===== config.mk =====
export PLATFORM = ihp-sg13g2
export DESIGN_NAME = dpram_portb_arbiter_flat
export DESIGN_NICKNAME = d
export VERILOG_FILES = /design/src/rtl/dpram_arb_pkg.sv /design/src/rtl/dpram_portb_arbiter_if.sv /design/src/rtl/dpram_portb_arbiter_rr_pick2.sv /design/src/rtl/dpram_portb_arbiter.sv /design/src/flat_wrapper.sv
export SDC_FILE = /design/constraint.sdc
export NUM_CORES = 1
export LEC_CHECK = 0
export ABC_AREA = 1
export ABC_CLOCK_PERIOD_IN_PS = 1100
export BUFFER_PORTS_ARGS = -buffer_cell sg13g2_buf_1
export CORE_MARGIN = 20
export CORE_UTILIZATION = 31
export CTS_CLUSTER_SIZE = 5
export DETAILED_ROUTE_END_ITERATION = 6
export PLACE_DENSITY = 0.87
export SLEW_MARGIN = 20
export SYNTH_ARGS = -nofsm -noshare
export SYNTH_HDL_FRONTEND = slang
export SYNTH_SLANG_ARGS = --single-unit

===== constraint.sdc =====
create_clock -name clk -period 1.1 [get_ports clk]
set_input_delay 0.275 -clock clk [delete_from_list [all_inputs] [get_ports clk]]
set_output_delay 0.275 -clock clk [all_outputs]
set_load 0.005 [all_outputs]

===== src/rtl/dpram_arb_pkg.sv =====
// Shared definitions for the port-B arbiter: lock states, master ids, default lock limit.
package dpram_arb_pkg;

    typedef enum logic [1:0] {
        IDLE    = 2'd0,
        LOCKED  = 2'd1,
        RELEASE = 2'd2
    } lock_state_e;

    localparam logic MST_CPU = 1'b0;
    localparam logic MST_LDR = 1'b1;

    localparam int LOCK_MAX_DEF = 256;

endpackage


===== src/rtl/dpram_portb_arbiter_if.sv =====
// One requester's command/response bundle on the shared RAM port B.
interface dpram_portb_arbiter_if #(
    parameter int ADDR = 12,
    parameter int DATA = 32
);
    logic            req;
    logic            we;
    logic            lock;
    logic [ADDR-1:0] addr;
    logic [DATA-1:0] wdata;
    logic            ack;
    logic            rvalid;
    logic [DATA-1:0] rdata;

    modport master (output req, we, lock, addr, wdata, input ack, rvalid, rdata);
    modport slave  (input req, we, lock, addr, wdata, output ack, rvalid, rdata);
endinterface


===== src/rtl/dpram_portb_arbiter_rr_pick2.sv =====
// Two-input round-robin pick with per-input masks; last_grant starts at the loader so the CPU wins first.
module rr_pick2
    import dpram_arb_pkg::*;
(
    input  logic clk,
    input  logic reset,
    input  logic en,
    input  logic req0,
    input  logic req1,
    input  logic mask0,
    input  logic mask1,
    output logic gnt0,
    output logic gnt1
);

    logic last_grant;
    logic r0;
    logic r1;

    assign r0 = en & req0 & ~mask0;
    assign r1 = en & req1 & ~mask1;

    always_comb begin
        gnt0 = 1'b0;
        gnt1 = 1'b0;
        if (r0 && r1) begin
            // Conflict goes to whoever did not win last time.
            if (last_grant == MST_LDR) gnt0 = 1'b1;
            else                       gnt1 = 1'b1;
        end else begin
            gnt0 = r0;
            gnt1 = r1;
        end
    end

    always_ff @(posedge clk) begin
        if (reset) begin
            last_grant <= MST_LDR;
        end else if (gnt0) begin
            last_grant <= MST_CPU;
        end else if (gnt1) begin
            last_grant <= MST_LDR;
        end
    end

endmodule


===== src/rtl/dpram_portb_arbiter.sv =====
// Port-B arbiter between CPU (m0) and loader (m1) with 1-cycle read return.
// Optional loader lock FSM enabled by defining DPRAM_ARB_LOCK_EN.
module dpram_portb_arbiter
    import dpram_arb_pkg::*;
#(
    parameter int ADDR     = 12,
    parameter int DATA     = 32,
    parameter int LOCK_MAX = LOCK_MAX_DEF
) (
    input  logic                  clk,
    input  logic                  reset,
    dpram_portb_arbiter_if.slave  m0,
    dpram_portb_arbiter_if.slave  m1,
    output logic                  b_ce,
    output logic                  b_we,
    output logic [ADDR-1:0]       b_addr,
    output logic [DATA-1:0]       b_write,
    input  logic [DATA-1:0]       b_read,
    output logic                  owner,
    output logic                  locked
);

    logic            gnt0;
    logic            gnt1;
    logic            any_gnt;
    logic            mask0;
    logic            mask1;
    logic            arb_en;
    logic [ADDR-1:0] addr_sel;
    logic [ADDR-1:0] addr_hold_p0;
    logic            rd_vld_p0;
    logic            rd_owner_p0;
    logic            owner_p0;

    assign arb_en = ~reset;

    rr_pick2 u_pick (
        .clk   (clk),
        .reset (reset),
        .en    (arb_en),
        .req0  (m0.req),
        .req1  (m1.req),
        .mask0 (mask0),
        .mask1 (mask1),
        .gnt0  (gnt0),
        .gnt1  (gnt1)
    );

`ifdef DPRAM_ARB_LOCK_EN
    localparam int CW = (LOCK_MAX > 2) ? $clog2(LOCK_MAX) : 1;
    localparam logic [CW-1:0] CNT_MAX = CW'(LOCK_MAX - 1);

    lock_state_e   state;
    logic [CW-1:0] lock_cnt;
    logic          locked_p0;

    assign mask0  = (state == LOCKED);
    assign mask1  = (state == RELEASE);
    assign locked = locked_p0;

    always_ff @(posedge clk) begin
        if (reset) begin
            state     <= IDLE;
            lock_cnt  <= '0;
            locked_p0 <= 1'b0;
        end else begin
            unique case (state)
                IDLE: begin
                    if (gnt1 && m1.lock) begin
                        state     <= LOCKED;
                        lock_cnt  <= '0;
                        locked_p0 <= 1'b1;
                    end
                end
                LOCKED: begin
                    // Lock drop wins over a simultaneous expiry.
                    if (!m1.lock) begin
                        state     <= IDLE;
                        locked_p0 <= 1'b0;
                    end else if (lock_cnt == CNT_MAX && m0.req) begin
                        state     <= RELEASE;
                        locked_p0 <= 1'b0;
                    end else if (lock_cnt != CNT_MAX) begin
                        lock_cnt <= lock_cnt + CW'(1);
                    end
                end
                RELEASE: begin
                    if (gnt0) state <= IDLE;
                end
                default: begin
                    state     <= IDLE;
                    locked_p0 <= 1'b0;
                end
            endcase
        end
    end
`else
    assign mask0  = 1'b0;
    assign mask1  = 1'b0;
    assign locked = 1'b0;
`endif

    assign any_gnt = gnt0 | gnt1;
    assign addr_sel = gnt1 ? m1.addr : m0.addr;

    assign m0.ack  = gnt0;
    assign m1.ack  = gnt1;
    assign b_ce    = any_gnt;
    assign b_we    = any_gnt & (gnt1 ? m1.we : m0.we);
    assign b_addr  = any_gnt ? addr_sel : addr_hold_p0;
    assign b_write = gnt1 ? m1.wdata : m0.wdata;

    // ---- issue -> return stage boundary ----
    always_ff @(posedge clk) begin
        if (any_gnt) addr_hold_p0 <= addr_sel;
    end

    always_ff @(posedge clk) begin
        if (reset) begin
            rd_vld_p0   <= 1'b0;
            rd_owner_p0 <= MST_CPU;
            owner_p0    <= MST_CPU;
        end else begin
            rd_vld_p0 <= any_gnt & ~b_we;
            if (any_gnt) begin
                rd_owner_p0 <= gnt1;
                owner_p0    <= gnt1;
            end
        end
    end

    // Reset also kills a read return already in flight.
    assign m0.rvalid = rd_vld_p0 & (rd_owner_p0 == MST_CPU) & ~reset;
    assign m1.rvalid = rd_vld_p0 & (rd_owner_p0 == MST_LDR) & ~reset;
    assign m0.rdata  = b_read;
    assign m1.rdata  = b_read;
    assign owner     = owner_p0;

endmodule


===== src/flat_wrapper.sv =====
// flat-port wrapper written by rule: the top's interface ports become plain ports
module dpram_portb_arbiter_flat import dpram_arb_pkg::*;
#(
    parameter int ADDR     = 12,
    parameter int DATA     = 32,
    parameter int LOCK_MAX = LOCK_MAX_DEF
)
  (clk, reset, b_ce, b_we, b_addr, b_write, b_read, owner, locked, m0_req, m0_we, m0_lock, m0_addr, m0_wdata, m0_ack, m0_rvalid, m0_rdata, m1_req, m1_we, m1_lock, m1_addr, m1_wdata, m1_ack, m1_rvalid, m1_rdata);
  dpram_portb_arbiter_if #(.ADDR(ADDR), .DATA(DATA)) m0_i ();
  dpram_portb_arbiter_if #(.ADDR(ADDR), .DATA(DATA)) m1_i ();
  input  logic clk;
  input  logic reset;
  output logic b_ce;
  output logic b_we;
  output logic [ADDR-1:0] b_addr;
  output logic [DATA-1:0] b_write;
  input  logic [DATA-1:0] b_read;
  output logic owner;
  output logic locked;
  input wire logic [$bits(m0_i.req)-1:0] m0_req;
  input wire logic [$bits(m0_i.we)-1:0] m0_we;
  input wire logic [$bits(m0_i.lock)-1:0] m0_lock;
  input wire logic [$bits(m0_i.addr)-1:0] m0_addr;
  input wire logic [$bits(m0_i.wdata)-1:0] m0_wdata;
  output wire logic [$bits(m0_i.ack)-1:0] m0_ack;
  output wire logic [$bits(m0_i.rvalid)-1:0] m0_rvalid;
  output wire logic [$bits(m0_i.rdata)-1:0] m0_rdata;
  input wire logic [$bits(m1_i.req)-1:0] m1_req;
  input wire logic [$bits(m1_i.we)-1:0] m1_we;
  input wire logic [$bits(m1_i.lock)-1:0] m1_lock;
  input wire logic [$bits(m1_i.addr)-1:0] m1_addr;
  input wire logic [$bits(m1_i.wdata)-1:0] m1_wdata;
  output wire logic [$bits(m1_i.ack)-1:0] m1_ack;
  output wire logic [$bits(m1_i.rvalid)-1:0] m1_rvalid;
  output wire logic [$bits(m1_i.rdata)-1:0] m1_rdata;
  assign m0_i.req = m0_req;
  assign m0_i.we = m0_we;
  assign m0_i.lock = m0_lock;
  assign m0_i.addr = m0_addr;
  assign m0_i.wdata = m0_wdata;
  assign m0_ack = m0_i.ack;
  assign m0_rvalid = m0_i.rvalid;
  assign m0_rdata = m0_i.rdata;
  assign m1_i.req = m1_req;
  assign m1_i.we = m1_we;
  assign m1_i.lock = m1_lock;
  assign m1_i.addr = m1_addr;
  assign m1_i.wdata = m1_wdata;
  assign m1_ack = m1_i.ack;
  assign m1_rvalid = m1_i.rvalid;
  assign m1_rdata = m1_i.rdata;
  dpram_portb_arbiter #(.ADDR(ADDR), .DATA(DATA), .LOCK_MAX(LOCK_MAX)) u_core (.clk(clk), .reset(reset), .m0(m0_i), .m1(m1_i), .b_ce(b_ce), .b_we(b_we), .b_addr(b_addr), .b_write(b_write), .b_read(b_read), .owner(owner), .locked(locked));
endmodule

==> results of run 1 <==
==> cell families after synthesis <==
group | Yosys count | synth area share
and+or+nand+nor | 74 | 0.214
AOI/OAI and AO/OA | 3 | 0.00973
DFF | 15 | 0.263
other | 2 | 0.00519
buffers and inverters | 104 | 0.301
muxes | 32 | 0.208
==> synth_stat cells (2+ instances only) <==
cell / number
a21oi_1: 2
buf_1: 66
buf_8: 8
dfrbpq_1: 15
inv_1: 28
inv_4: 2
mux2_1: 32
nand2_1: 43
nand3_1: 26
==> power by group <==
| group | switching (mW) | total (mW) | internal (mW) |
|---|---|---|---|
| clock | 0.126 | 0.296 | 0.169 |
| sequential | 0.0151 | 0.831 | 0.815 |
| combinational | 0.228 | 0.552 | 0.324 |
==> sequential cells by signal, indices dropped and copies added (netlist names) <==
register / cells
u_core.rd_vld_p0: 1
u_core.addr_hold_p0: 12
u_core.rd_owner_p0: 1
u_core.u_pick.last_grant: 1
==> metal layers <==
| layer | share of wire | vias to the layer above | GRT usage |
|---|---|---|---|
| Metal1 | - | 920 | - |
| Metal2 | 0.46 | 729 | 0.144 |
| Metal3 | 0.52 | 41 | 0.116 |
| Metal4 | 0.024 | 0 | 0.00708 |
| Metal5 | 0 | - | 0 |
==> path summary, 6_finish.rpt <==
| path | cells past startpoint | to | slack [ns] |
|---|---|---|---|
| max | 8 | b_write[12] | -0.12 |
| min | 2 | u_core.addr_hold_p0[8] | 0.30 |
| max reg2reg | 13 | u_core.addr_hold_p0[7] | -0.09 |
| min reg2reg | 2 | u_core.addr_hold_p0[8] | 0.30 |
==> worst max-delay path, delay by kind of cell <==
| kind | cells | cell delay, ns |
|---|---|---|
| buf+inv | 5 | 0.35 |
| simple gates | 2 | 0.17 |
| mux | 1 | 0.13 |
==> per-stage QoR <==
stage	utilization	cell area (um2)	worst slack [ns]	std cells
6_report	0.484	4150	-0.117	363
3_5_place_dp	0.430	3690	-0.219	347
5_1_grt	0.484	4150	-0.186	363
4_1_cts	0.484	4150	-0.124	366
3_3_place_gp	0.430	3690	-0.185	347
2_1_floorplan	-	2900	0.00201	244
==> cell type report <==
type / count / area [um2]
clock buffers: 5 / 72.6
clock inverters: 1 / 5.44
fillers: 527 / 4430
inverters: 30 / 187
multi-input cells: 109 / 1230
flip-flops and latches: 15 / 737
tie cells: 16 / 116
repair buffers: 187 / 1800
==> placed cells by master (no fill, tap or decap) <==
master,instances
nand2_2,8
o21ai_1,1
inv_4,2
buf_2,41
inv_8,1
nand3_1,26
nand2_1,36
tielo,1
nor2_1,1
tiehi,15
dfrbpq_2,1
and3_1,1
buf_4,12
inv_1,28
nor2_2,1
a21oi_1,2
mux2_1,32
buf_1,126
buf_16,5
dfrbpq_1,14
buf_8,8
nor3_1,1
==> timing repair <==
action,in CTS,in global routing
setup endpoints to repair,47,49
setup buffers,13,0
gates resized for setup,67,4
pin swaps,9,1
==> metrics.txt, run 1 <==
# TYPE chip_impl_metric gauge
chip_impl_metric{name="fmaxAchievable",unit="MHz"} 822
chip_impl_metric{name="detailroute.wirelength.metal4",unit="um"} 226
chip_impl_metric{name="cp_data_required_time",unit="ns"} 0.82
chip_impl_metric{name="timing.slew.headroom",unit=""} 0.962
chip_impl_metric{name="cts_buffer_depth",unit=""} 2
chip_impl_metric{name="worst-endpoint-arrival",unit="ns"} 0.94
chip_impl_metric{name="post_synthesis_average_cell_area",unit="um2"} 12.2
chip_impl_metric{name="first_global_vias",unit=""} 1802
chip_impl_info{name="run_status",value="finished, violations left"} 1
chip_impl_metric{name="detail_route.iter0.violations",unit=""} 104
chip_impl_info{name="slowest_stage",value="mux2_1"} 1
chip_impl_metric{name="post_drt_wl_per_cell",unit="um"} 25.4
chip_impl_metric{name="path_clk_slew",unit="ns"} 0.03
chip_impl_metric{name="final.hold.worst_slack",unit="ns"} 0.296
chip_impl_metric{name="num_tap_cells",unit=""} 0
chip_impl_metric{name="tritoncts_num_sinks",unit=""} 15
chip_impl_metric{name="via_count",unit=""} 1690
chip_impl_info{name="r2r_start",value="u_core.u_pick.last_grant"} 1
chip_impl_info{name="synth_largest_area_cell",value="dfrbpq_1"} 1
chip_impl_metric{name="setup_slack",unit="ns"} -0.117
chip_impl_metric{name="fanout_violations",unit=""} 0
chip_impl_info{name="worstHoldStart",value="u_core.addr_hold_p0[8]"} 1
chip_impl_metric{name="hpwl",unit="mm"} 8.17
chip_impl_metric{name="first_pass_iters",unit=""} 4
chip_impl_metric{name="drc",unit=""} 0
chip_impl_metric{name="numCtsBuffers",unit=""} 5
chip_impl_metric{name="total_leakage_power",unit="nW"} 305
chip_impl_metric{name="routed_vias_inst",unit=""} 4.66
chip_impl_metric{name="metal2Wirelength",unit="mm"} 4.23
chip_impl_metric{name="tns",unit="ns"} -4.28
chip_impl_metric{name="mappedNetlistArea",unit="um2"} 2800
chip_impl_metric{name="cts-htree-levels",unit=""} 2
chip_impl_metric{name="power.ir.vdd_worst",unit="uV"} 6470
chip_impl_info{name="ctsRootBufferMaster",value="buf_4"} 1
chip_impl_metric{name="unique_cell_type_count_in_the_yosys_netlist",unit=""} 17
chip_impl_metric{name="syn-instance-count",unit=""} 230
chip_impl_metric{name="antenna_found_initial",unit=""} 0
chip_impl_metric{name="layout.nets",unit=""} 492
chip_impl_info{name="crit_path_start",value="m1_req"} 1
chip_impl_metric{name="yosysTopAreaCellShare",unit=""} 0.263
chip_impl_metric{name="p_per_area",unit="nW/um2"} 404
chip_impl_info{name="cts_tree",value="done"} 1
chip_impl_info{name="synthTopCellsByArea",value="dfrbpq_1, mux2_1, buf_1, nand2_1, nand3_1"} 1
chip_impl_metric{name="holdBufCountCts",unit=""} 0
chip_impl_info{name="ys.flop_type",value="dfrbpq_1"} 1
chip_impl_metric{name="floorplan.die.height",unit="um"} 135
chip_impl_metric{name="finalHoldViolCount",unit=""} 0
chip_impl_metric{name="post_route_cells_drive_above_1_share",unit=""} 0.218
chip_impl_info{name="worst-setup-path-type",value="input pin to output pin"} 1
chip_impl_info{name="timing.critical_path.from_type",value="input pin"} 1
chip_impl_metric{name="final-max-slew-violation-count",unit=""} 0
chip_impl_metric{name="die_x",unit="um"} 135
chip_impl_metric{name="period_minus_slack",unit="ns"} 1.22
chip_impl_info{name="timing.critical_path.cells",value="buf_16 > inv_8 > nor2_2 > nand2_2 > buf_8 > buf_16 > mux2_1 > buf_2"} 1
chip_impl_metric{name="worst-path-max-fanout",unit=""} 8
chip_impl_metric{name="area_growth",unit="%"} 48.4
chip_impl_metric{name="wire_length_of_the_first_global_routing_pass",unit="mm"} 12.9
chip_impl_metric{name="dieArea",unit="um2"} 18200
chip_impl_metric{name="report.final.setup_viol",unit=""} 47
chip_impl_metric{name="synthesis.yosys.warnings",unit=""} 1
chip_impl_metric{name="ioPinCount",unit=""} 244
chip_impl_metric{name="place.port_buffers",unit=""} 144
chip_impl_metric{name="clock_latency",unit="ns"} 0.18
chip_impl_metric{name="drv_cap",unit=""} 0
chip_impl_info{name="grt_setup_unrepaired",value="true"} 1
chip_impl_metric{name="worst_slew_pin_slew",unit="ns"} 0.0951
chip_impl_metric{name="initial_core_util",unit=""} 0.326
chip_impl_metric{name="finalCritPeriodShare",unit=""} 1.11
chip_impl_metric{name="gpl.final_weighted_congestion",unit=""} 0.612
chip_impl_metric{name="grt_overflow_total",unit=""} 0
chip_impl_info{name="critical_path_end_type",value="output pin"} 1
chip_impl_metric{name="final.setup_skew",unit="ns"} 0.00520
chip_impl_metric{name="rows",unit=""} 24
chip_impl_metric{name="global_route.usage.total",unit=""} 0.0659
chip_impl_metric{name="grt_max_degree",unit=""} 9
chip_impl_metric{name="detail_route.wirelength",unit="mm"} 9.23
chip_impl_info{name="violations_in_the_final_reports",value="negative setup slack"} 1
chip_impl_metric{name="fin_total_pwr",unit="mW"} 1.68
chip_impl_info{name="hold_path.class",value="register to register"} 1
chip_impl_metric{name="wl_metal3",unit="mm"} 4.77
chip_impl_metric{name="num_antenna_cells",unit=""} 0
chip_impl_info{name="crit_path_frequent_cell",value="buf_16"} 1
chip_impl_metric{name="cpPeakStageDelay",unit="ns"} 0.13
chip_impl_metric{name="register_area_share_after_synthesis",unit=""} 0.263
chip_impl_metric{name="postRouteAntennaNets",unit=""} 0
chip_impl_metric{name="placeable_core_area",unit="um2"} 8580
chip_impl_metric{name="ys_ff_latch",unit=""} 15
(Power assumes the default switching activity.)
==> run 2: changes to the inputs <==
- ABC_CLOCK_PERIOD_IN_PS: 1100 -> 1300
- CAP_MARGIN: not set -> 20
- CORE_UTILIZATION: 31 -> 34
- PLACE_DENSITY: 0.87 -> 0.91
- clock period: 1.1 -> 1.3 ns (I/O delays scaled with it)
==> run 2 against run 1 <==
Compared with the run above:
- the flow still finishes with violations (negative setup slack)
- clock-buffer cell count unchanged
- sequential share of layout area down 1.3 points
- non-clock buffer count up 9
- worst setup slack improved by 0.041 ns
- worst hold slack improved by 0.0029 ns
- combinational power fell by 4%
- sequential power down 15%
- global-route usage rose by 0.63 points
- via count rose by 7.4%
- highest routed layer is now Metal5
==> metrics.txt, run 2 (synthesis gave the netlist of run 1 again) <==
# TYPE chip_impl_metric gauge
chip_impl_metric{name="worst-endpoint-arrival",unit="ns"} 1.05
chip_impl_metric{name="holdBufCountCts",unit=""} 0
chip_impl_metric{name="tritoncts_num_sinks",unit=""} 15
chip_impl_metric{name="metal2Wirelength",unit="mm"} 5.28
chip_impl_metric{name="final.hold.worst_slack",unit="ns"} 0.299
chip_impl_metric{name="finalCritPeriodShare",unit=""} 1.06
chip_impl_metric{name="globalRoutemetal4Util",unit=""} 0.0101
chip_impl_metric{name="global_route.usage.total",unit=""} 0.0722
chip_impl_metric{name="ioPinCount",unit=""} 244
chip_impl_metric{name="p_per_area",unit="nW/um2"} 338
chip_impl_metric{name="detailroute.wirelength.metal4",unit="um"} 363
chip_impl_info{name="final_common_cell",value="buf_1"} 1
chip_impl_metric{name="initial_core_util",unit=""} 0.357
chip_impl_info{name="top_library_cells_by_usage_in_the_layout_fill_and_taps_aside",value="buf_1, buf_2, mux2_1, inv_1, nand2_2"} 1
chip_impl_metric{name="period_minus_slack",unit="ns"} 1.38
chip_impl_metric{name="drv_cap",unit=""} 0
chip_impl_info{name="top_register",value="u_core.addr_hold_p0"} 1
chip_impl_metric{name="layout.nets",unit=""} 501
chip_impl_metric{name="power.ir.vdd_worst",unit="uV"} 3880
chip_impl_metric{name="post_route_cells_drive_above_1_share",unit=""} 0.288
chip_impl_metric{name="worst_slew_pin_slew",unit="ns"} 0.125
chip_impl_metric{name="routed_vias_inst",unit=""} 4.88
chip_impl_metric{name="gpl.final_weighted_congestion",unit=""} 0.637
chip_impl_info{name="run_status",value="finished, violations left"} 1
chip_impl_metric{name="wl_metal3",unit="mm"} 4.34
chip_impl_info{name="cts_tree",value="done"} 1
chip_impl_metric{name="post_drt_wl_per_cell",unit="um"} 26.9
chip_impl_metric{name="cts-htree-levels",unit=""} 2
chip_impl_metric{name="antenna_found_initial",unit=""} 0
chip_impl_metric{name="grt_util_metal2",unit=""} 0.174
chip_impl_metric{name="detail_route.iter0.violations",unit=""} 72
chip_impl_metric{name="path_clk_slew",unit="ns"} 0.04
chip_impl_metric{name="worst-path-max-fanout",unit=""} 6
chip_impl_metric{name="floorplan.die.height",unit="um"} 131
chip_impl_metric{name="placeable_core_area",unit="um2"} 7850
chip_impl_metric{name="report.final.setup_viol",unit=""} 16
chip_impl_metric{name="numCtsBuffers",unit=""} 5
chip_impl_metric{name="hpwl",unit="mm"} 8.08
chip_impl_metric{name="area_growth",unit="%"} 59.7
chip_impl_info{name="busiest_layer",value="Metal2"} 1
chip_impl_metric{name="timing.slew.headroom",unit=""} 0.950
chip_impl_metric{name="hold-path-cell-count",unit=""} 2
chip_impl_metric{name="wire_length_of_the_first_global_routing_pass",unit="mm"} 13.3
chip_impl_metric{name="finalHoldViolCount",unit=""} 0
chip_impl_metric{name="final-max-slew-violation-count",unit=""} 0
chip_impl_metric{name="n_fill_cell",unit=""} 412
chip_impl_info{name="r2r_start",value="u_core.u_pick.last_grant"} 1
chip_impl_metric{name="rows",unit=""} 23
chip_impl_metric{name="reg2reg_slack",unit="ns"} 0.30
chip_impl_info{name="timing.critical_path.from_type",value="input pin"} 1
chip_impl_info{name="critical_path_end_type",value="output pin"} 1
chip_impl_metric{name="first_pass_iters",unit=""} 4
chip_impl_metric{name="fin_total_pwr",unit="mW"} 1.51
chip_impl_metric{name="setup_slack",unit="ns"} -0.0764
chip_impl_metric{name="dieArea",unit="um2"} 17100
chip_impl_info{name="regToRegEndpoint",value="u_core.addr_hold_p0[3]"} 1
chip_impl_metric{name="drc",unit=""} 0
chip_impl_metric{name="gr-usage-metal3",unit=""} 0.113
chip_impl_metric{name="total_leakage_power",unit="nW"} 255
chip_impl_metric{name="detail_route.wirelength",unit="mm"} 10.0
chip_impl_metric{name="first_global_vias",unit=""} 1742
chip_impl_metric{name="place.port_buffers",unit=""} 144
chip_impl_metric{name="cp_data_required_time",unit="ns"} 0.98
chip_impl_info{name="ctsRootBufferMaster",value="buf_4"} 1
chip_impl_metric{name="postRouteAntennaNets",unit=""} 0
chip_impl_metric{name="largest_register_ff_count",unit=""} 12
chip_impl_metric{name="num_antenna_cells",unit=""} 0
chip_impl_metric{name="fanout_violations",unit=""} 0
chip_impl_metric{name="tns",unit="ns"} -0.445
chip_impl_metric{name="clock_latency",unit="ns"} 0.19
chip_impl_info{name="worstHoldStart",value="u_core.addr_hold_p0[9]"} 1
chip_impl_metric{name="via_count",unit=""} 1815
chip_impl_info{name="hold_path.class",value="register to register"} 1
chip_impl_info{name="grt_setup_unrepaired",value="true"} 1
chip_impl_metric{name="grt_max_degree",unit=""} 9
chip_impl_info{name="worst_hold_path.endpoint",value="u_core.addr_hold_p0[9]"} 1
chip_impl_metric{name="rr_worst_depth",unit=""} 9
chip_impl_info{name="worst-setup-path-type",value="input pin to output pin"} 1
chip_impl_metric{name="fmaxAchievable",unit="MHz"} 727
chip_impl_metric{name="grt_overflow_total",unit=""} 0
chip_impl_info{name="violations_in_the_final_reports",value="negative setup slack"} 1
chip_impl_metric{name="num_tap_cells",unit=""} 0
chip_impl_metric{name="final.setup_skew",unit="ns"} 0.00641
chip_impl_metric{name="cts_buffer_depth",unit=""} 2
chip_impl_metric{name="die_x",unit="um"} 131
[run 2: timing repair]
action,in CTS,in global routing
setup buffers,8,12
resized for setup,56,58
setup endpoints to repair,44,45
pin swaps,9,16
[run 2: worst max path at each step]
stage / startpoint / endpoint / cells after the start
3_5_place_dp: reset / b_addr[3] / 9
5_1_grt: m1_req / b_addr[3] / 8
2_1_floorplan: m1_req / b_addr[10] / 5
4_1_cts: m1_req / b_addr[3] / 10
6_report: m0_req / b_addr[3] / 8
3_3_place_gp: reset / b_addr[3] / 9
[run 2: metal layers]
metal,part of all wire,vias to the layer above
Metal3,0.43,72
Metal1,-,933
Metal2,0.53,807
Metal4,0.036,3
Metal5,0.0020,-
[run 2: area by class of cell]
type	instances	area, um2	share of cell area
clock buffers	5	72.6	0.0162
clock inverters	1	5.44	0.00122
inverters	30	200	0.0447
multi-input cells	109	1310	0.292
flip-flops and latches	15	737	0.165
tie cells	16	116	0.0260
repair buffers	196	2030	0.455
[run 2: critical path, stage by stage]
cell and delay [ns]:
buf_1 0.08, nand2_2 0.06, o21ai_1 0.06, buf_2 0.15, buf_8 0.10, nand3_1 0.12
nand2_1 0.07, buf_2 0.09
[run 2: per-stage QoR]
step	std cells	utilization	worst slack [ns]	cell area, um2
3_5_place_dp	347	0.463	-0.163	3630
2_1_floorplan	244	-	0.0807	2900
6_report	372	0.570	-0.0764	4470
4_1_cts	360	0.518	-0.0626	4070
5_1_grt	372	0.570	-0.142	4470
3_3_place_gp	347	0.463	-0.0965	3630
[run 2: report_power, final]
group	switching [mW]	internal, mW
logic	0.216	0.316
registers	0.0160	0.689
clock network	0.128	0.143
==> run 3: changes to the inputs <==
- CAP_MARGIN: 20 -> not set
- PLACE_DENSITY: 0.91 -> 0.88
==> run 3 against run 2 <==
Compared with the run above:
- clock power fell by 7.7%
- the run still ends with negative setup slack unresolved
- largest cell class unchanged
- final area fell by 1.3%
- via count rose by 2.4%
- power fell by 2.4%
- sequential power barely moved
- maximum frequency fell by 0.12%
==> metrics.txt, run 3 (synthesis gave the netlist of run 1 again) <==
# TYPE chip_impl_metric gauge
chip_impl_metric{name="total_leakage_power",unit="nW"} 252
chip_impl_metric{name="largest_register_ff_count",unit=""} 12
chip_impl_metric{name="drv_cap",unit=""} 0
chip_impl_metric{name="rows",unit=""} 23
chip_impl_metric{name="path_clk_slew",unit="ns"} 0.04
chip_impl_metric{name="worst-endpoint-arrival",unit="ns"} 1.05
chip_impl_metric{name="power_switching_share",unit=""} 0.225
chip_impl_metric{name="timing.slew.headroom",unit=""} 0.953
chip_impl_metric{name="num_antenna_cells",unit=""} 0
chip_impl_metric{name="reg2reg_slack",unit="ns"} 0.38
chip_impl_metric{name="layout.nets",unit=""} 503
chip_impl_metric{name="num_tap_cells",unit=""} 0
chip_impl_metric{name="cts_buffer_depth",unit=""} 2
chip_impl_metric{name="grt_overflow_total",unit=""} 0
chip_impl_metric{name="finalHoldViolCount",unit=""} 0
chip_impl_info{name="timing.critical_path.from_type",value="input pin"} 1
chip_impl_metric{name="die_x",unit="um"} 131
chip_impl_metric{name="first_global_vias",unit=""} 1848
chip_impl_info{name="top_library_cells_by_usage_in_the_layout_fill_and_taps_aside",value="buf_1, buf_2, mux2_1, nand2_1, inv_1"} 1
chip_impl_metric{name="numCtsBuffers",unit=""} 5
chip_impl_metric{name="setup_slack",unit="ns"} -0.0780
chip_impl_metric{name="dieArea",unit="um2"} 17100
chip_impl_metric{name="wire_length_of_the_first_global_routing_pass",unit="mm"} 14.2
chip_impl_metric{name="placed_area",unit="um2"} 3700
chip_impl_metric{name="post_route_cells_drive_above_1_share",unit=""} 0.259
chip_impl_metric{name="grt_max_degree",unit=""} 9
chip_impl_metric{name="rr_worst_depth",unit=""} 9
chip_impl_metric{name="final.hold.worst_slack",unit="ns"} 0.311
chip_impl_metric{name="worst_slew_pin_slew",unit="ns"} 0.117
chip_impl_info{name="cts_tree",value="done"} 1
chip_impl_metric{name="cp_data_required_time",unit="ns"} 0.98
chip_impl_metric{name="power.sequential.fraction",unit=""} 0.477
chip_impl_metric{name="via_count",unit=""} 1858
chip_impl_metric{name="final-max-slew-violation-count",unit=""} 0
chip_impl_metric{name="clock_latency",unit="ns"} 0.18
chip_impl_metric{name="finalCritPeriodShare",unit=""} 1.06
chip_impl_metric{name="switchingPower",unit="mW"} 0.332
chip_impl_metric{name="postRouteAntennaNets",unit=""} 0
chip_impl_metric{name="antenna_found_initial",unit=""} 0
chip_impl_info{name="grt_setup_unrepaired",value="true"} 1
chip_impl_metric{name="cts-htree-levels",unit=""} 2
chip_impl_metric{name="p_per_area",unit="nW/um2"} 334
chip_impl_metric{name="report.final.setup_viol",unit=""} 35
chip_impl_metric{name="placeable_core_area",unit="um2"} 7850
chip_impl_metric{name="fin_total_pwr",unit="mW"} 1.47
chip_impl_info{name="ctsRootBufferMaster",value="buf_4"} 1
chip_impl_info{name="violations_in_the_final_reports",value="negative setup slack"} 1
chip_impl_info{name="worst-setup-path-type",value="input pin to output pin"} 1
chip_impl_metric{name="final.setup_skew",unit="ns"} 0.00203
chip_impl_info{name="final_common_cell",value="buf_1"} 1
chip_impl_metric{name="layout.cell_area.non_filler",unit="um2"} 4410
chip_impl_metric{name="power.ir.vdd_worst",unit="uV"} 7190
chip_impl_metric{name="fmaxAchievable",unit="MHz"} 726
chip_impl_metric{name="first_pass_iters",unit=""} 4
chip_impl_metric{name="hold-path-cell-count",unit=""} 2
chip_impl_metric{name="drc",unit=""} 0
chip_impl_info{name="critical_path_end_type",value="output pin"} 1
chip_impl_metric{name="worst-path-max-fanout",unit=""} 5
chip_impl_metric{name="floorplan.die.height",unit="um"} 131
chip_impl_metric{name="p_comb_frac",unit=""} 0.353
chip_impl_metric{name="power.internal",unit="mW"} 1.14
chip_impl_metric{name="detail_route.wirelength",unit="mm"} 10.0
chip_impl_metric{name="tritoncts_num_sinks",unit=""} 15
chip_impl_metric{name="area_growth",unit="%"} 57.6
chip_impl_metric{name="gpl.final_weighted_congestion",unit=""} 0.644
chip_impl_metric{name="initial_core_util",unit=""} 0.357
chip_impl_metric{name="clock_power_share",unit=""} 0.170
chip_impl_info{name="run_status",value="finished, violations left"} 1
chip_impl_metric{name="place.port_buffers",unit=""} 144
chip_impl_metric{name="ioPinCount",unit=""} 244
chip_impl_info{name="hold_path.class",value="register to register"} 1
chip_impl_info{name="top_register",value="u_core.addr_hold_p0"} 1
chip_impl_metric{name="n_fill_cell",unit=""} 435
chip_impl_metric{name="global_route.usage.total",unit=""} 0.0758
chip_impl_metric{name="fanout_violations",unit=""} 0
chip_impl_metric{name="detail_route.iter0.violations",unit=""} 115
chip_impl_metric{name="routed_vias_inst",unit=""} 4.97
chip_impl_metric{name="period_minus_slack",unit="ns"} 1.38
chip_impl_metric{name="post_drt_wl_per_cell",unit="um"} 26.8
chip_impl_metric{name="hpwl",unit="mm"} 8.38
## run 3: cell types whose count changed in the layout (fill, tap and decap cells not counted)
cell,change
buf_1,-2
buf_16,-4
buf_2,-2
buf_4,+4
buf_8,+6
inv_1,+1
inv_4,-2
inv_8,+1
nand2_1,+13
nand2_2,-13
## run 3: cell type report
cell class	count	area [um2]	share of cell area
multi-input combinational	109	1260	0.286
inverter	30	201	0.0457
clock inverter	1	5.44	0.00123
sequential	15	737	0.167
clock buffer	5	72.6	0.0165
timing repair buffer	198	2020	0.458
tie	16	116	0.0263
## run 3: repair_timing
item,4_1_cts,5_1_grt
gates resized for setup,59,37
pin swaps,3,15
setup buffers,7,10
hold buffers,0,0
endpoints found under the setup margin,41,44
## run 3: critical path, stage by stage
cell     delay (ns)
buf_16         0.05
inv_8          0.02
nor2_2         0.07
nand2_2        0.08
buf_8          0.11
buf_8          0.08
nand2_2        0.03
nand3_1        0.12
nand2_1        0.08
buf_2          0.09
## run 3: worst paths after layout
kind                                               start                     end
worst min-delay path              u_core.addr_hold_p0[8]  u_core.addr_hold_p0[8]
worst max register to register  u_core.u_pick.last_grant  u_core.addr_hold_p0[6]
worst max-delay path                              m1_req              b_addr[10]
worst min register to register    u_core.addr_hold_p0[8]  u_core.addr_hold_p0[8]
## run 3: power groups by stage
stage | sequential (mW) | combinational (mW) | clock [mW]
6_report | 0.703 | 0.519 | 0.251
5_1_grt | 0.705 | 0.564 | 0.275
4_1_cts | 0.702 | 0.460 | 0.258
3_5_place_dp | 0.707 | 0.394 | 0
3_3_place_gp | 0.704 | 0.381 | 0
2_1_floorplan | 0.703 | 0.236 | 0
## run 3: routing by layer
metal / global-route usage / routed length, um / up-vias
Metal1: - / - / 939
Metal5: 0 / 10 / -
Metal3: 0.121 / 4540 / 110
Metal4: 0.00878 / 619 / 2
Metal2: 0.182 / 4870 / 807
## run 3: through the flow
| stage | std cells | util | setup slack, ns | TNS [ns] |
|---|---|---|---|---|
| floorplan | 244 | - | 0.0807 | 0 |
| finish | 374 | 0.562 | -0.0780 | -1.39 |
| CTS | 364 | 0.520 | -0.0555 | -0.861 |
| global route | 374 | 0.562 | -0.140 | -3.71 |
| detailed placement | 351 | 0.471 | -0.120 | -2.99 |
| global placement | 351 | 0.471 | -0.0625 | -1.76 |
